==> src/rtl/hbridge_pkg.sv <==
// Shared types for the H-bridge dead-time block: leg states, leg requests
// and the default dead-time counter width.
package hbridge_pkg;

   localparam int DT_BITS_DEFAULT = 8;

   typedef enum logic [1:0] {
      LEG_OFF  = 2'd0,
      LEG_HI   = 2'd1,
      LEG_LO   = 2'd2,
      LEG_DEAD = 2'd3
   } leg_state_t;

   typedef enum logic [1:0] {
      REQ_OFF = 2'd0,
      REQ_HI  = 2'd1,
      REQ_LO  = 2'd2
   } leg_req_t;

   // Requests share the state encoding, so this is a lossless mapping.
   function automatic leg_state_t req_to_state(input leg_req_t r);
      case (r)
         REQ_HI:  return LEG_HI;
         REQ_LO:  return LEG_LO;
         default: return LEG_OFF;
      endcase
   endfunction

endpackage

==> src/rtl/hbridge_deadtime_if.sv <==
// Control and gate-drive bundle of one H-bridge.
// HBRIDGE_FAULT_EN adds fault_in, fault_clr and faulted.
interface hbridge_deadtime_if #(
   parameter int DT_BITS = hbridge_pkg::DT_BITS_DEFAULT
);
   logic               en;
   logic               pwm_in;
   logic               dir;
   logic               brake;
   logic [DT_BITS-1:0] dead_time;
   logic               a_hi;
   logic               a_lo;
   logic               b_hi;
   logic               b_lo;
   logic               busy;
`ifdef HBRIDGE_FAULT_EN
   logic               fault_in;
   logic               fault_clr;
   logic               faulted;

   modport master (
      output en, pwm_in, dir, brake, dead_time, fault_in, fault_clr,
      input  a_hi, a_lo, b_hi, b_lo, busy, faulted
   );
   modport slave (
      input  en, pwm_in, dir, brake, dead_time, fault_in, fault_clr,
      output a_hi, a_lo, b_hi, b_lo, busy, faulted
   );
`else
   modport master (
      output en, pwm_in, dir, brake, dead_time,
      input  a_hi, a_lo, b_hi, b_lo, busy
   );
   modport slave (
      input  en, pwm_in, dir, brake, dead_time,
      output a_hi, a_lo, b_hi, b_lo, busy
   );
`endif
endinterface

==> src/rtl/hbridge_leg.sv <==
// One half-bridge leg: break-before-make state machine with a dead-time
// counter. Gates are decoded from registered state only.
module hbridge_leg
   import hbridge_pkg::*;
#(
   parameter int DT_BITS = DT_BITS_DEFAULT
) (
   input  logic               clk,
   input  logic               reset,
   input  leg_req_t           req,
   input  logic [DT_BITS-1:0] dead_time,
   input  logic               force_off,
   output logic               hi,
   output logic               lo,
   output logic               in_dead
);

   leg_state_t         state_reg, state_next;
   logic [DT_BITS-1:0] count_reg, count_next;

   always_ff @(posedge clk or posedge reset) begin
      if (reset) begin
         state_reg <= LEG_OFF;
         count_reg <= '0;
      end else begin
         state_reg <= state_next;
         count_reg <= count_next;
      end
   end

   // The counter is loaded only on entry to DEAD, so request churn while
   // dead never stretches or shortens the gap.
   always_comb begin
      state_next = state_reg;
      count_next = count_reg;
      if (force_off) begin
         state_next = LEG_OFF;
         count_next = '0;
      end else begin
         case (state_reg)
            LEG_OFF: begin
               if (req != REQ_OFF)
                  state_next = req_to_state(req);
            end
            LEG_HI, LEG_LO: begin
               if (req_to_state(req) != state_reg) begin
                  state_next = LEG_DEAD;
                  count_next = dead_time;
               end
            end
            LEG_DEAD: begin
               if (count_reg != '0)
                  count_next = count_reg - DT_BITS'(1);
               else
                  state_next = req_to_state(req);
            end
            default: state_next = LEG_OFF;
         endcase
      end
   end

   always_comb begin
      hi      = (state_reg == LEG_HI);
      lo      = (state_reg == LEG_LO);
      in_dead = (state_reg == LEG_DEAD);
   end

endmodule

==> src/rtl/hbridge_deadtime.sv <==
// H-bridge gate driver: steers PWM onto the leg chosen by dir, holds the
// other leg low-side on, and inserts dead time. Option: HBRIDGE_FAULT_EN.
module hbridge_deadtime
   import hbridge_pkg::*;
#(
   parameter int DT_BITS = DT_BITS_DEFAULT
) (
   input  logic               clk,
   input  logic               reset,
   hbridge_deadtime_if.slave  bus
);

   leg_req_t leg_req     [2];
   logic     leg_hi      [2];
   logic     leg_lo      [2];
   logic     leg_in_dead [2];
   logic     force_off;
   logic     req_block;

`ifdef HBRIDGE_FAULT_EN
   logic faulted_reg, faulted_next;

   // A simultaneous fault and clear keeps the latch set.
   always_comb begin
      faulted_next = faulted_reg;
      if (bus.fault_in)
         faulted_next = 1'b1;
      else if (bus.fault_clr)
         faulted_next = 1'b0;
   end

   always_ff @(posedge clk or posedge reset) begin
      if (reset)
         faulted_reg <= 1'b0;
      else
         faulted_reg <= faulted_next;
   end

   assign force_off   = bus.fault_in;
   assign req_block   = faulted_reg;
   assign bus.faulted = faulted_reg;
`else
   assign force_off = 1'b0;
   assign req_block = 1'b0;
`endif

   // Leg 0 is A (switches when dir=0), leg 1 is B (switches when dir=1).
   for (genvar gi = 0; gi < 2; gi++) begin : g_leg
      localparam logic LEG_DIR = (gi == 1);

      always_comb begin
         if (!bus.en || req_block)
            leg_req[gi] = REQ_OFF;
         else if (bus.brake)
            leg_req[gi] = REQ_LO;
         else if (bus.dir == LEG_DIR)
            leg_req[gi] = bus.pwm_in ? REQ_HI : REQ_LO;
         else
            leg_req[gi] = REQ_LO;
      end

      hbridge_leg #(
         .DT_BITS (DT_BITS)
      ) u_leg (
         .clk       (clk),
         .reset     (reset),
         .req       (leg_req[gi]),
         .dead_time (bus.dead_time),
         .force_off (force_off),
         .hi        (leg_hi[gi]),
         .lo        (leg_lo[gi]),
         .in_dead   (leg_in_dead[gi])
      );
   end

   assign bus.a_hi = leg_hi[0];
   assign bus.a_lo = leg_lo[0];
   assign bus.b_hi = leg_hi[1];
   assign bus.b_lo = leg_lo[1];
   assign bus.busy = leg_in_dead[0] | leg_in_dead[1];

endmodule

==> src/flat_wrapper.sv <==
// flat-port wrapper written by rule: the top's interface ports become plain ports
module hbridge_deadtime_flat import hbridge_pkg::*;
#(
   parameter int DT_BITS = DT_BITS_DEFAULT
)
  (clk, reset, bus_en, bus_pwm_in, bus_dir, bus_brake, bus_dead_time, bus_a_hi, bus_a_lo, bus_b_hi, bus_b_lo, bus_busy);
  hbridge_deadtime_if #(.DT_BITS(DT_BITS)) bus_i ();
  input  logic clk;
  input  logic reset;
  input wire logic [$bits(bus_i.en)-1:0] bus_en;
  input wire logic [$bits(bus_i.pwm_in)-1:0] bus_pwm_in;
  input wire logic [$bits(bus_i.dir)-1:0] bus_dir;
  input wire logic [$bits(bus_i.brake)-1:0] bus_brake;
  input wire logic [$bits(bus_i.dead_time)-1:0] bus_dead_time;
  output wire logic [$bits(bus_i.a_hi)-1:0] bus_a_hi;
  output wire logic [$bits(bus_i.a_lo)-1:0] bus_a_lo;
  output wire logic [$bits(bus_i.b_hi)-1:0] bus_b_hi;
  output wire logic [$bits(bus_i.b_lo)-1:0] bus_b_lo;
  output wire logic [$bits(bus_i.busy)-1:0] bus_busy;
  assign bus_i.en = bus_en;
  assign bus_i.pwm_in = bus_pwm_in;
  assign bus_i.dir = bus_dir;
  assign bus_i.brake = bus_brake;
  assign bus_i.dead_time = bus_dead_time;
  assign bus_a_hi = bus_i.a_hi;
  assign bus_a_lo = bus_i.a_lo;
  assign bus_b_hi = bus_i.b_hi;
  assign bus_b_lo = bus_i.b_lo;
  assign bus_busy = bus_i.busy;
  hbridge_deadtime #(.DT_BITS(DT_BITS)) u_core (.clk(clk), .reset(reset), .bus(bus_i));
endmodule
==> config.mk <==
export PLATFORM = ihp-sg13g2
export DESIGN_NAME = hbridge_deadtime_flat
export DESIGN_NICKNAME = d
export VERILOG_FILES = /design/src/rtl/hbridge_pkg.sv /design/src/rtl/hbridge_deadtime_if.sv /design/src/rtl/hbridge_leg.sv /design/src/rtl/hbridge_deadtime.sv /design/src/flat_wrapper.sv
export SDC_FILE = /design/constraint.sdc
export NUM_CORES = 1
export LEC_CHECK = 0
export BUFFER_PORTS_ARGS = -buffer_cell sg13g2_buf_2
export CORE_MARGIN = 24
export CORE_UTILIZATION = 55
export DETAILED_ROUTE_END_ITERATION = 10
export PLACE_DENSITY = 0.88
export SYNTH_ARGS = -nofsm -noshare
export SYNTH_HDL_FRONTEND = slang
export SYNTH_SLANG_ARGS = --single-unit
==> constraint.sdc <==
create_clock -name clk -period 1.5 [get_ports clk]
set_input_delay 0.3 -clock clk [delete_from_list [all_inputs] [get_ports clk]]
set_output_delay 0.3 -clock clk [all_outputs]
set_load 0.005 [all_outputs]
==> results of run 1 <==
[per-stage QoR]
stage | total power (W) | hold WS [ps] | worst slack [ps] | util [%]
after floorplan | 0.00126 | 274 | 323 | -
after global placement | 0.00136 | 291 | 241 | 63.9
after detailed placement | 0.00140 | 298 | 201 | 63.9
after CTS | 0.00157 | 298 | 298 | 65.0
after global routing | 0.00166 | 312 | 176 | 65.0
final | 0.00157 | 297 | 287 | 65.0
[layer usage]
layer / vias up / routed length [um]
Metal4: 0 / 173
Metal2: 585 / 2400
Metal1: 652 / -
Metal3: 41 / 2080
Metal5: - / 0
[layout by cell type (no fill, tap or decap), types with 2 or more instances in the layout]
| cell type | instances |
|---|---|
| buf_1 | 10 |
| o21ai_1 | 27 |
| nand3_1 | 14 |
| nor2_1 | 9 |
| a21oi_1 | 9 |
| and2_1 | 4 |
| a21o_1 | 3 |
| or2_1 | 4 |
| nand4_1 | 3 |
| inv_1 | 18 |
| nand3b_1 | 4 |
| buf_2 | 23 |
| a22oi_1 | 12 |
| nand2_1 | 9 |
| dfrbpq_1 | 20 |
| nor4_1 | 3 |
| nor3_1 | 3 |
| or4_1 | 2 |
| nand2b_1 | 11 |
[path summary, 6_finish.rpt]
check / end / start / slack (ps) / cells after the start
setup / recovery: u_core.g_leg[1].u_leg.count_reg[0] / u_core.g_leg[1].u_leg.count_reg[0] / 290 / 6
hold / removal: u_core.g_leg[0].u_leg.count_reg[7] / bus_dead_time[7] / 300 / 3
setup reg to reg: u_core.g_leg[1].u_leg.count_reg[0] / u_core.g_leg[1].u_leg.count_reg[0] / 290 / 6
hold reg to reg: u_core.g_leg[1].u_leg.count_reg[7] / u_core.g_leg[1].u_leg.count_reg[7] / 310 / 2
max in group asynchronous: u_core.g_leg[1].u_leg.count_reg[4] / reset / 750 / 3
min in group asynchronous: u_core.g_leg[0].u_leg.count_reg[7] / reset / 430 / 2
[tightest hold or removal path: stages]
cell and delay (ps):
buf_2 60, nor3_1 40, a21oi_1 40
[synthesized netlist by cell type]
master / n
a22oi_1: 12
nand2_1: 9
buf_4: 1
nor4_1: 3
dfrbpq_1: 20
or4_1: 2
nand3b_1: 4
or3_1: 1
buf_1: 4
inv_1: 18
nand4_1: 3
a221oi_1: 1
nor2_1: 9
nor3_1: 3
a21o_1: 3
and2_1: 4
nand3_1: 14
a21oi_1: 9
mux2_1: 1
or2_1: 4
nor2b_1: 1
o21ai_1: 27
nand2b_1: 11
[cell type report]
type / instances / share of cell area [%]
multi-input combinational: 121 / 45.9
sequential: 20 / 39.0
timing repair buffer: 28 / 9.39
inverter: 18 / 3.90
clock buffer: 5 / 1.81
[power by group]
group / internal [W] / switching, W / total (W)
combinational: 0.000178 / 0.000259 / 0.000437
clock: 0.0000664 / 0.000116 / 0.000182
sequential: 0.000869 / 0.0000843 / 0.000953
[kinds of logic after synthesis]
logic type	count (synthesis)
and+or+nand+nor	68
AOI/OAI and AO/OA	52
buffers and inverters	23
DFF	20
muxes	1
==> metrics.yaml, run 1 <==
status:
  status: "complete, no violations"
layout:
  drive_gt1_share_pct: 12.0
  final_area_um2: 2510
  area_delta_synth_final_pct: 10.5
  instances_no_fill: 192
  antenna_cells: 0
  nNetsFinal: 208
  seq_area_um2: 980
  multi_input_area_um2: 1150
  fillCellCount: 210
  largest_reg_flops: 16
cts:
  clockRootBuffer: "buf_2"
  clkTransAtPathRegs_ps: 70
  ctsHoldBuffers: 0
  cts_tree: "done"
  cts-resized-gates: 0
  cts.htree.levels: 2
  clk_path_buf_depth: 2
  insertion_delay_ps: 200
  postCtsSetupRepairBufs: 0
  cts.sinks: 20
  numCtsBuffers: 5
critical_path:
  critical_path.endpoint_type: "register"
  path_max_fanout: 8
  crit_type: "register to register"
  path_common_cell: "nand3_1"
  critPathSlowestCell: "or4_1"
  critPathBufInv: 1
  start_kind: "register"
  max_stage_delay_ps: 270
  cp.required_ps: 1580
  arrival_ps: 1300
  worstPathCellList: "or4_1 > o21ai_1 > nand3_1 > buf_1 > nand3_1 > nand3_1"
  crit_family: "simple AND/OR/NAND/NOR gates"
synthesis:
  yosysWarnings: 1
  netlist_area_um2: 2270
  synthCells: 164
  synth_comb_area_leader: "simple AND/OR/NAND/NOR gates"
  yosys.area_share.simple_pct: 27.5
  synth_compound_area_share_pct: 22.4
  netlist.area_leader.share_pct: 43.1
  synthMuxAreaShare_pct: 0.798
  ys_top_cells_by_area: "dfrbpq_1, o21ai_1, a22oi_1, nand3_1, nand2b_1"
  synth_nets: 178
  yosysSeqAreaShare_pct: 43.1
  yosysUniqueCellTypes: 23
  yosys.area_share.xor_xnor_pct: 0
  synth-seq-cells: 20
  yosys.area.top_type: "dfrbpq_1"
  synth.avg_cell_area_um2: 13.9
placement:
  gp_congestion: 0.520
  placed_cells: 187
  io_buffers: 18
  dp_hpwl_um: 3700
  dpl_cell_area_um2: 2470
floorplanning:
  start_util_pct: 58.9
  ios: 19
  die_y_um: 112
  core_um2: 3860
  die_width_um: 112
  dieArea_um2: 12600
  taps: 0
  fp-row-count: 16
grt:
  antenna_found_initial: 0
  grt_pass1_vias: 1300
  grt_use_metal2_pct: 13.6
  grt_first_pass_wirelength_um: 7780
  grt_use_total_pct: 5.48
  metal4_usage_pct: 0
  grt_max_degree: 9
  gr-total-overflow: 0
  use_metal3_pct: 8.89
  top_usage_layer: "Metal2"
routing:
  num_vias: 1278
  drtIter0Drc: 151
  drc: 0
  vias_per_cell: 6.66
  ant_nets: 0
  wl_per_cell_um: 24.2
  drt_pass1_iterations: 4
  finalWirelength_um: 4650
sta:
  setup_violations: 0
  tightest_slew_ps: 265
  drv_fanout: 0
  slew-limit-headroom_pct: 89.4
  setup_tns_ps: 0
  fin_crit_ps: 1210
  rsz0062_at_grt: "false"
  fmax_mhz: 824
  slew_violations: 0
  fin_skew_ps: 9.03
  finalCritPeriodShare_pct: 80.9
  hold_viol_final: 0
job:
  cap_violations: 0
power:
  irDropWorstVdd_mv: 4.67
  p_leak_nw: 94.3
  power_density_nw_per_um2: 626
worst_hold_path:
  min_path_type: "primary input to register"
Note: power is estimated with default switching activity, not from simulation.
==> inputs of run 2 (changes only) <==
- CORE_UTILIZATION: 55 -> 52
- PLACE_DENSITY: 0.88 -> 0.87
- clock period: 1.5 -> 1 ns (I/O delays scaled with it)
==> run 2 against run 1 <==
The flow now finishes with violations (setup timing). Combinational power rose by 120%. Power increased by 71%. Critical path type unchanged. Die area increased by 3.3%. Clock-buffer cell count rose by 3. Largest power group unchanged.
==> metrics.yaml, run 2 (synthesis results as in run 1) <==
status:
  status: "finished with violations"  # was complete, no violations
  failed_checks: "setup timing"
critical_path:
  cp.depth: 6  # unchanged
  rr_endpoint: "u_core.g_leg[1].u_leg.count_reg[6]"  # was u_core.g_leg[1].u_leg.count_reg[0]
  crit_end: "u_core.g_leg[1].u_leg.count_reg[6]"  # was u_core.g_leg[1].u_leg.count_reg[0]
  critPathBufInv: 1  # unchanged
  crit_type: "register to register"  # unchanged
  critPathSlowestCell: "or4_1"  # unchanged
  arrival_ps: 1200  # was 1300 ps
  startpoint: "u_core.g_leg[1].u_leg.count_reg[3]"  # was u_core.g_leg[1].u_leg.count_reg[0]
  cp.required_ps: 1100  # was 1580 ps
  crit_family: "simple AND/OR/NAND/NOR gates"  # unchanged
  critical_path.endpoint_type: "register"  # unchanged
  r2r_start: "u_core.g_leg[1].u_leg.count_reg[3]"  # was u_core.g_leg[1].u_leg.count_reg[0]
  start_kind: "register"  # unchanged
  path_max_fanout: 5  # was 8
  max_stage_delay_ps: 230  # was 270 ps
  worstPathCellList: "or4_1 > o21ai_1 > nand3_1 > buf_2 > o21ai_1 > a22oi_1"  # was or4_1 > o21ai_1 > nand3_1 > buf_1 > nand3_1 > nand3_1
  reg2reg_slack_ps: -100  # was 290 ps
  r2r_cells: 6  # unchanged
  path_common_cell: "o21ai_1"  # was nand3_1
sta:
  rsz0062_at_grt: "true"  # was false
  setup_violations: 17  # was 0
  fin_ws_ps: -101  # was 287 ps
  hold_viol_final: 0  # unchanged
  fmax_mhz: 908  # was 824 MHz
  drv_fanout: 0  # unchanged
  fin_skew_ps: 17.4  # was 9.03 ps
  fin_crit_ps: 1100  # was 1210 ps
  setup_tns_ps: -1140  # was 0 ps
  slew-limit-headroom_pct: 92.6  # was 89.4%
  tightest_slew_ps: 186  # was 265 ps
  finalCritPeriodShare_pct: 110  # was 80.9%
  slew_violations: 0  # unchanged
placement:
  dp_hpwl_um: 4300  # was 3700 um
  pre_cts_slack_ps: -142  # was 201 ps
  gp_congestion: 0.510  # was 0.520
  io_buffers: 18  # unchanged
  placed_cells: 226  # was 187
layout:
  nNetsFinal: 258  # was 208
  drive_gt1_share_pct: 25.7  # was 12.0%
  antenna_cells: 0  # unchanged
  final_cell_mix: "buf_1, buf_2, o21ai_1, inv_1, nand3_1"  # was o21ai_1, buf_2, dfrbpq_1, inv_1, nand3_1
  final_common_cell: "buf_1"  # was o21ai_1
  largest_reg_flops: 16  # unchanged
  instances_no_fill: 245  # was 192
  area_delta_synth_final_pct: 35.9  # was 10.5%
routing:
  num_vias: 1560  # was 1278
  finalWirelength_um: 5710  # was 4650 um
  drt_pass1_iterations: 4  # unchanged
  vias_per_cell: 6.37  # was 6.66
  drtIter0Drc: 86  # was 151
  ant_nets: 0  # unchanged
  drc: 0  # unchanged
  wl_per_cell_um: 23.3  # was 24.2 um
grt:
  grt_use_total_pct: 6.35  # was 5.48%
  grt_first_pass_wirelength_um: 9030  # was 7780 um
  antenna_found_initial: 0  # unchanged
  gr-total-overflow: 0  # unchanged
  grt_pass1_vias: 1520  # was 1300
  grt_max_degree: 9  # unchanged
floorplanning:
  ios: 19  # unchanged
  die_width_um: 114  # was 112 um
  start_util_pct: 57.2  # was 58.9%
  taps: 0  # unchanged
  dieArea_um2: 13000  # was 12600 um2
  die_y_um: 114  # was 112 um
  core_um2: 3980  # was 3860 um2
  fp-row-count: 16  # unchanged
cts:
  cts.sinks: 20  # unchanged
  cts.htree.levels: 2  # unchanged
  numCtsBuffers: 5  # unchanged
  clk_path_buf_depth: 2  # unchanged
  clkTransAtPathRegs_ps: 70  # about the same
  insertion_delay_ps: 210  # was 200 ps
  cts_tree: "done"  # unchanged
  clockRootBuffer: "buf_2"  # unchanged
power:
  p_leak_nw: 75.8  # was 94.3 nW
  power_density_nw_per_um2: 869  # was 626 nW/um2
  irDropWorstVdd_mv: 11.5  # was 4.67 mV
job:
  cap_violations: 0  # unchanged
worst_hold_path:
  min_path_type: "primary input to register"  # unchanged
  hold_depth: 3  # unchanged
  hold_path.startpoint: "bus_dead_time[7]"  # unchanged
run 2: changes by cell type in the layout (fill, tap and decap cells not counted), sizes merged:
cell / delta
buf: +53
run 2: layout make-up:
cell class	instances	area, um2
multi-input cells	121	1240
flip-flops and latches	20	994
fillers	179	887
repair buffers	78	686
inverters	18	99.8
clock buffers	8	67.1
run 2: power breakdown:
| group | internal [W] | switching (W) |
|---|---|---|
| clock | 0.000133 | 0.000188 |
| combinational | 0.000420 | 0.000551 |
| sequential | 0.00131 | 0.0000816 |
| total | 0.00186 | 0.000821 |
run 2: per-stage QoR:
stage / power [W] / hold WS, ps / cell area (um2) / util [%]
after floorplan: 0.00190 / 274 / 2280 / -
after global placement: 0.00214 / 331 / 2780 / 69.9
after detailed placement: 0.00223 / 343 / 2780 / 69.9
after CTS: 0.00257 / 182 / 2950 / 74.1
after global routing: 0.00285 / 161 / 3090 / 77.7
final: 0.00269 / 194 / 3090 / 77.7
run 2: worst reg2reg max path, stage by stage, from the launching register on:
cell      delay (ps)
dfrbpq_1         190
or4_1            230
o21ai_1          150
nand3_1          150
buf_2            140
o21ai_1           60
a22oi_1           70
run 2: how the worst min path moves through the flow:
stage | to | slack [ps]
after CTS | u_core.g_leg[0].u_leg.count_reg[7] | 180
final | u_core.g_leg[0].u_leg.count_reg[7] | 190
after global placement | u_core.g_leg[1].u_leg.state_reg[0] | 330
after floorplan | u_core.g_leg[1].u_leg.count_reg[7] | 270
after detailed placement | u_core.g_leg[1].u_leg.state_reg[0] | 340
after global routing | u_core.g_leg[0].u_leg.count_reg[7] | 160
run 2: per-layer routing:
layer	wire length, um	global-route usage (%)	share of wire (%)	vias to the layer above
Metal1	-	-	-	757
Metal2	2980	16.4	52	710
Metal3	2320	9.30	41	93
Metal4	417	0.668	7.3	0
Metal5	0	0	0	-
run 2: what timing repair did:
item	4_1_cts	5_1_grt
resized for setup	15	18
hold buffers	0	0
pin swaps	13	15
setup buffers	3	9
setup endpoints to repair	20	24
==> inputs of run 3 (changes only) <==
- PLACE_DENSITY: 0.87 -> 0.86
- RECOVER_POWER: unset -> 50
- SYNTH_HIERARCHICAL: unset -> 1
==> run 3 against run 2 <==
The run still ends with setup timing unresolved. Clock power decreased by 5%. Power decreased by 16%. Wire length increased by 13%. Clock-buffer cell count decreased by 1. Final cell count increased by 9.4%. Area after synthesis increased by 11%. Worst setup slack got worse by 78 ps. Critical path depth increased by 4. Hold slack improved by 55 ps. Critical path type is now primary input to register. Critical endpoint is now u_core/g_leg[1].u_leg/count_reg[0]. Largest cell class unchanged. Highest routed layer is now Metal5.
==> metrics.yaml, run 3 <==
routing:
  drtIter0Drc: 184  # was 86
  drc: 0  # unchanged
  drt_pass1_iterations: 4  # unchanged
  wl_metal4_um: 710  # was 417 um
  finalWirelength_um: 6430  # was 5710 um
  metal2Wirelength_um: 3120  # was 2980 um
  wl_per_cell_um: 24.0  # was 23.3 um
  num_vias: 1718  # was 1560
  metal3_wirelength_um: 2590  # was 2320 um
  ant_nets: 0  # unchanged
  vias_per_cell: 6.41  # was 6.37
power:
  clock_power_share_pct: 13.5  # was 12.0%
  sequentialPowerShare_pct: 53.7  # was 51.9%
  p_leak_nw: 91.0  # was 75.8 nW
  irDropWorstVdd_mv: 10.8  # was 11.5 mV
  power_density_nw_per_um2: 652  # was 869 nW/um2
  p_int_w: 0.00167  # was 0.00186 W
  report.power.total_w: 0.00226  # was 0.00269 W
  switching_share_pct: 26.2  # was 30.6%
  combPwrFrac_pct: 32.7  # was 36.2%
  p_switching_w: 0.000593  # was 0.000821 W
synthesis:
  ys_top_cells_by_area: "dfrbpq_1, a21oi_1, a21o_1, nand2_1, o21ai_1"  # was dfrbpq_1, o21ai_1, a22oi_1, nand3_1, nand2b_1
  yosys.area.top_type: "dfrbpq_1"  # unchanged
  synthCells: 183  # was 164
  netlist.area_leader.share_pct: 38.9  # was 43.1%
  post-synth-top-count-cell: "a21oi_1"  # was o21ai_1
  synth-seq-cells: 20  # unchanged
  synthFlopType: "dfrbpq_1"  # unchanged
  netlist_area_um2: 2520  # was 2270 um2
  synthTopCellsByCount: "a21oi_1, inv_1, dfrbpq_1, nand2_1, o21ai_1"  # was o21ai_1, dfrbpq_1, inv_1, nand3_1, a22oi_1
  yosysUniqueCellTypes: 23  # unchanged
  yosysSeqAreaShare_pct: 38.9  # was 43.1%
  yosysWarnings: 6  # was 1
  synth.avg_cell_area_um2: 13.8  # was 13.9 um2
layout:
  drive_gt1_share_pct: 33.2  # was 25.7%
  final_common_cell: "buf_1"  # unchanged
  antenna_cells: 0  # unchanged
  instances_no_fill: 268  # was 245
  final_cell_mix: "buf_1, buf_2, inv_1, a21oi_2, o21ai_1"  # was buf_1, buf_2, o21ai_1, inv_1, nand3_1
  area_delta_synth_final_pct: 37.7  # was 35.9%
  largest_reg_flops: 16  # unchanged
  final_util_pct: 78.1  # was 77.7%
  nNetsFinal: 282  # was 258
grt:
  grt_max_degree: 11  # was 9
  gr-total-overflow: 0  # unchanged
  grt_use_total_pct: 5.88  # was 6.35%
  grt_pass1_vias: 1531  # was 1520
  grt_first_pass_wirelength_um: 9250  # was 9030 um
  antenna_found_initial: 0  # unchanged
floorplanning:
  die_y_um: 118  # was 114 um
  ios: 19  # unchanged
  fp-row-count: 17  # was 16
  die_width_um: 118  # was 114 um
  core_um2: 4440  # was 3980 um2
  dieArea_um2: 13800  # was 13000 um2
  taps: 0  # unchanged
  start_util_pct: 56.7  # was 57.2%
critical_path:
  max_stage_delay_ps: 160  # was 230 ps
  cp.required_ps: 1050  # was 1100 ps
  path_max_fanout: 5  # unchanged
  critPathBufInv: 3  # was 1
  critPathSlowestCell: "a221oi_1"  # was or4_1
  start_kind: "primary input"  # was register
  crit_family: "compound AO/OA/AOI/OAI gates"  # was simple AND/OR/NAND/NOR gates
  critical_path.endpoint_type: "register"  # unchanged
  arrival_ps: 1230  # was 1200 ps
  worstPathCellList: "buf_8 > nor2b_2 > and3_1 > nand2b_1 > a21oi_2 > a221oi_1 > buf_2 > buf_2 > o21ai_1 > a221oi_1"  # was or4_1 > o21ai_1 > nand3_1 > buf_2 > o21ai_1 > a22oi_1
  crit_type: "primary input to register"  # was register to register
sta:
  fin_skew_ps: 8.83  # was 17.4 ps
  slew-limit-headroom_pct: 91.1  # was 92.6%
  fmax_mhz: 848  # was 908 MHz
  fin_crit_ps: 1180  # was 1100 ps
  slew_violations: 0  # unchanged
  setup_violations: 17  # unchanged
  finalCritPeriodShare_pct: 118  # was 110%
  tightest_slew_ps: 223  # was 186 ps
  rsz0062_at_grt: "true"  # unchanged
  fin_ws_ps: -180  # was -101 ps
  drv_fanout: 0  # unchanged
  hold_viol_final: 0  # unchanged
cts:
  clockRootBuffer: "buf_2"  # unchanged
  insertion_delay_ps: 200  # was 210 ps
  cts.htree.levels: 2  # unchanged
  clk_path_buf_depth: 2  # unchanged
  ctsHoldBuffers: 0  # unchanged
  cts_tree: "done"  # unchanged
  numCtsBuffers: 5  # unchanged
  clkTransAtPathRegs_ps: 60  # was 70 ps
  cts.sinks: 20  # unchanged
placement:
  dp_hpwl_um: 4000  # was 4300 um
  placed_cells: 235  # was 226
  io_buffers: 18  # unchanged
  gp_congestion: 0.502  # was 0.510
status:
  status: "finished with violations"  # unchanged
  failed_checks: "setup timing"  # unchanged
job:
  cap_violations: 0  # unchanged
worst_hold_path:
  min_path_type: "primary input to asynchronous set/reset pin"  # was primary input to register
## run 3: cell count changes in the layout (fill, tap and decap cells not counted), sizes merged, moves of 4 or more
| cell | delta |
|---|---|
| inv | +4 |
| nand3 | -14 |
| a22oi | -12 |
| a221oi | +5 |
| nor3 | +7 |
| nor2b | +8 |
| o21ai | -13 |
| buf | +8 |
| nand3b | -4 |
| nand2 | +9 |
| a21o | +9 |
| a21oi | +19 |
## run 3: timing repair
action                                 CTS  global route
cloned                                   0             0
resized for setup                       21            35
setup buffers                           13            13
setup endpoints to repair               19            23
pin swaps                               18            15
endpoints found under the hold margin    0             0
## run 3: final cells by class
cell class | instances | area, um2
multi-input cells | 130 | 1440
flip-flops and latches | 20 | 992
fillers | 170 | 974
repair buffers | 87 | 833
inverters | 22 | 125
clock buffers | 7 | 59.9
tie cells | 2 | 14.5
## run 3: stage by stage
stage / setup TNS [ps] / instance area [um2] / hold WS (ps) / setup slack (ps)
2_1_floorplan: -1320 / 2540 / 295 / -148
3_3_place_gp: -3220 / 2930 / 317 / -237
3_5_place_dp: -3910 / 2930 / 319 / -291
4_1_cts: -1080 / 3180 / 239 / -106
5_1_grt: -3120 / 3470 / 230 / -232
6_report: -1780 / 3470 / 249 / -180
## run 3: worst register-to-register path, delay by kind of cell (launching register included)
kind,cells,stage delay [ps]
AO/OA/AOI/OAI,2,210
flip-flops,1,200
AND/OR/NAND/NOR,3,400
buffers and inverters,2,220
## run 3: per-layer routing
metal / GRT usage, % / share of wire (%) / vias to the layer above
Metal1: - / - / 808
Metal5: 0 / 0.22 / -
Metal2: 15.2 / 48 / 785
Metal3: 8.82 / 40 / 123
Metal4: 0.337 / 11 / 2
## run 3: logic make-up (layout without fill, tap and decap cells)
kind of cell,count (synthesis),count (layout),share of synthesized area (%)
AND/OR/NAND/NOR,66,66,23.9
AO/OA/AOI/OAI,60,60,24.6
buffers and inverters,32,116,9.37
flip-flops,20,20,38.9
multiplexers,4,4,2.88
other,1,2,0.288
## run 3: worst paths after layout
| check | slack, ps | startpoint | end | depth (start not counted) |
|---|---|---|---|---|
| min reg2reg | 380 | u_core/g_leg[0].u_leg/count_reg[6] | u_core/g_leg[0].u_leg/count_reg[6] | 2 |
| min | 250 | reset | u_core/g_leg[1].u_leg/count_reg[0] | 2 |
| max | -180 | bus_pwm_in | u_core/g_leg[1].u_leg/count_reg[0] | 10 |
| max in group asynchronous | 460 | reset | u_core/g_leg[1].u_leg/count_reg[4] | 3 |
| max reg2reg | -150 | u_core/g_leg[0].u_leg/count_reg[0] | u_core/g_leg[0].u_leg/count_reg[6] | 7 |
| min in group clk | 250 | bus_dead_time[7] | u_core/g_leg[0].u_leg/count_reg[7] | 4 |
## run 3: power groups by stage
stage | combinational (W) | clock (W) | sequential [W]
global route | 0.000803 | 0.000354 | 0.00122
detailed placement | 0.000511 | 0 | 0.00123
global placement | 0.000483 | 0 | 0.00123
floorplan | 0.000333 | 0 | 0.00123
finish | 0.000740 | 0.000306 | 0.00121
CTS | 0.000586 | 0.000307 | 0.00121
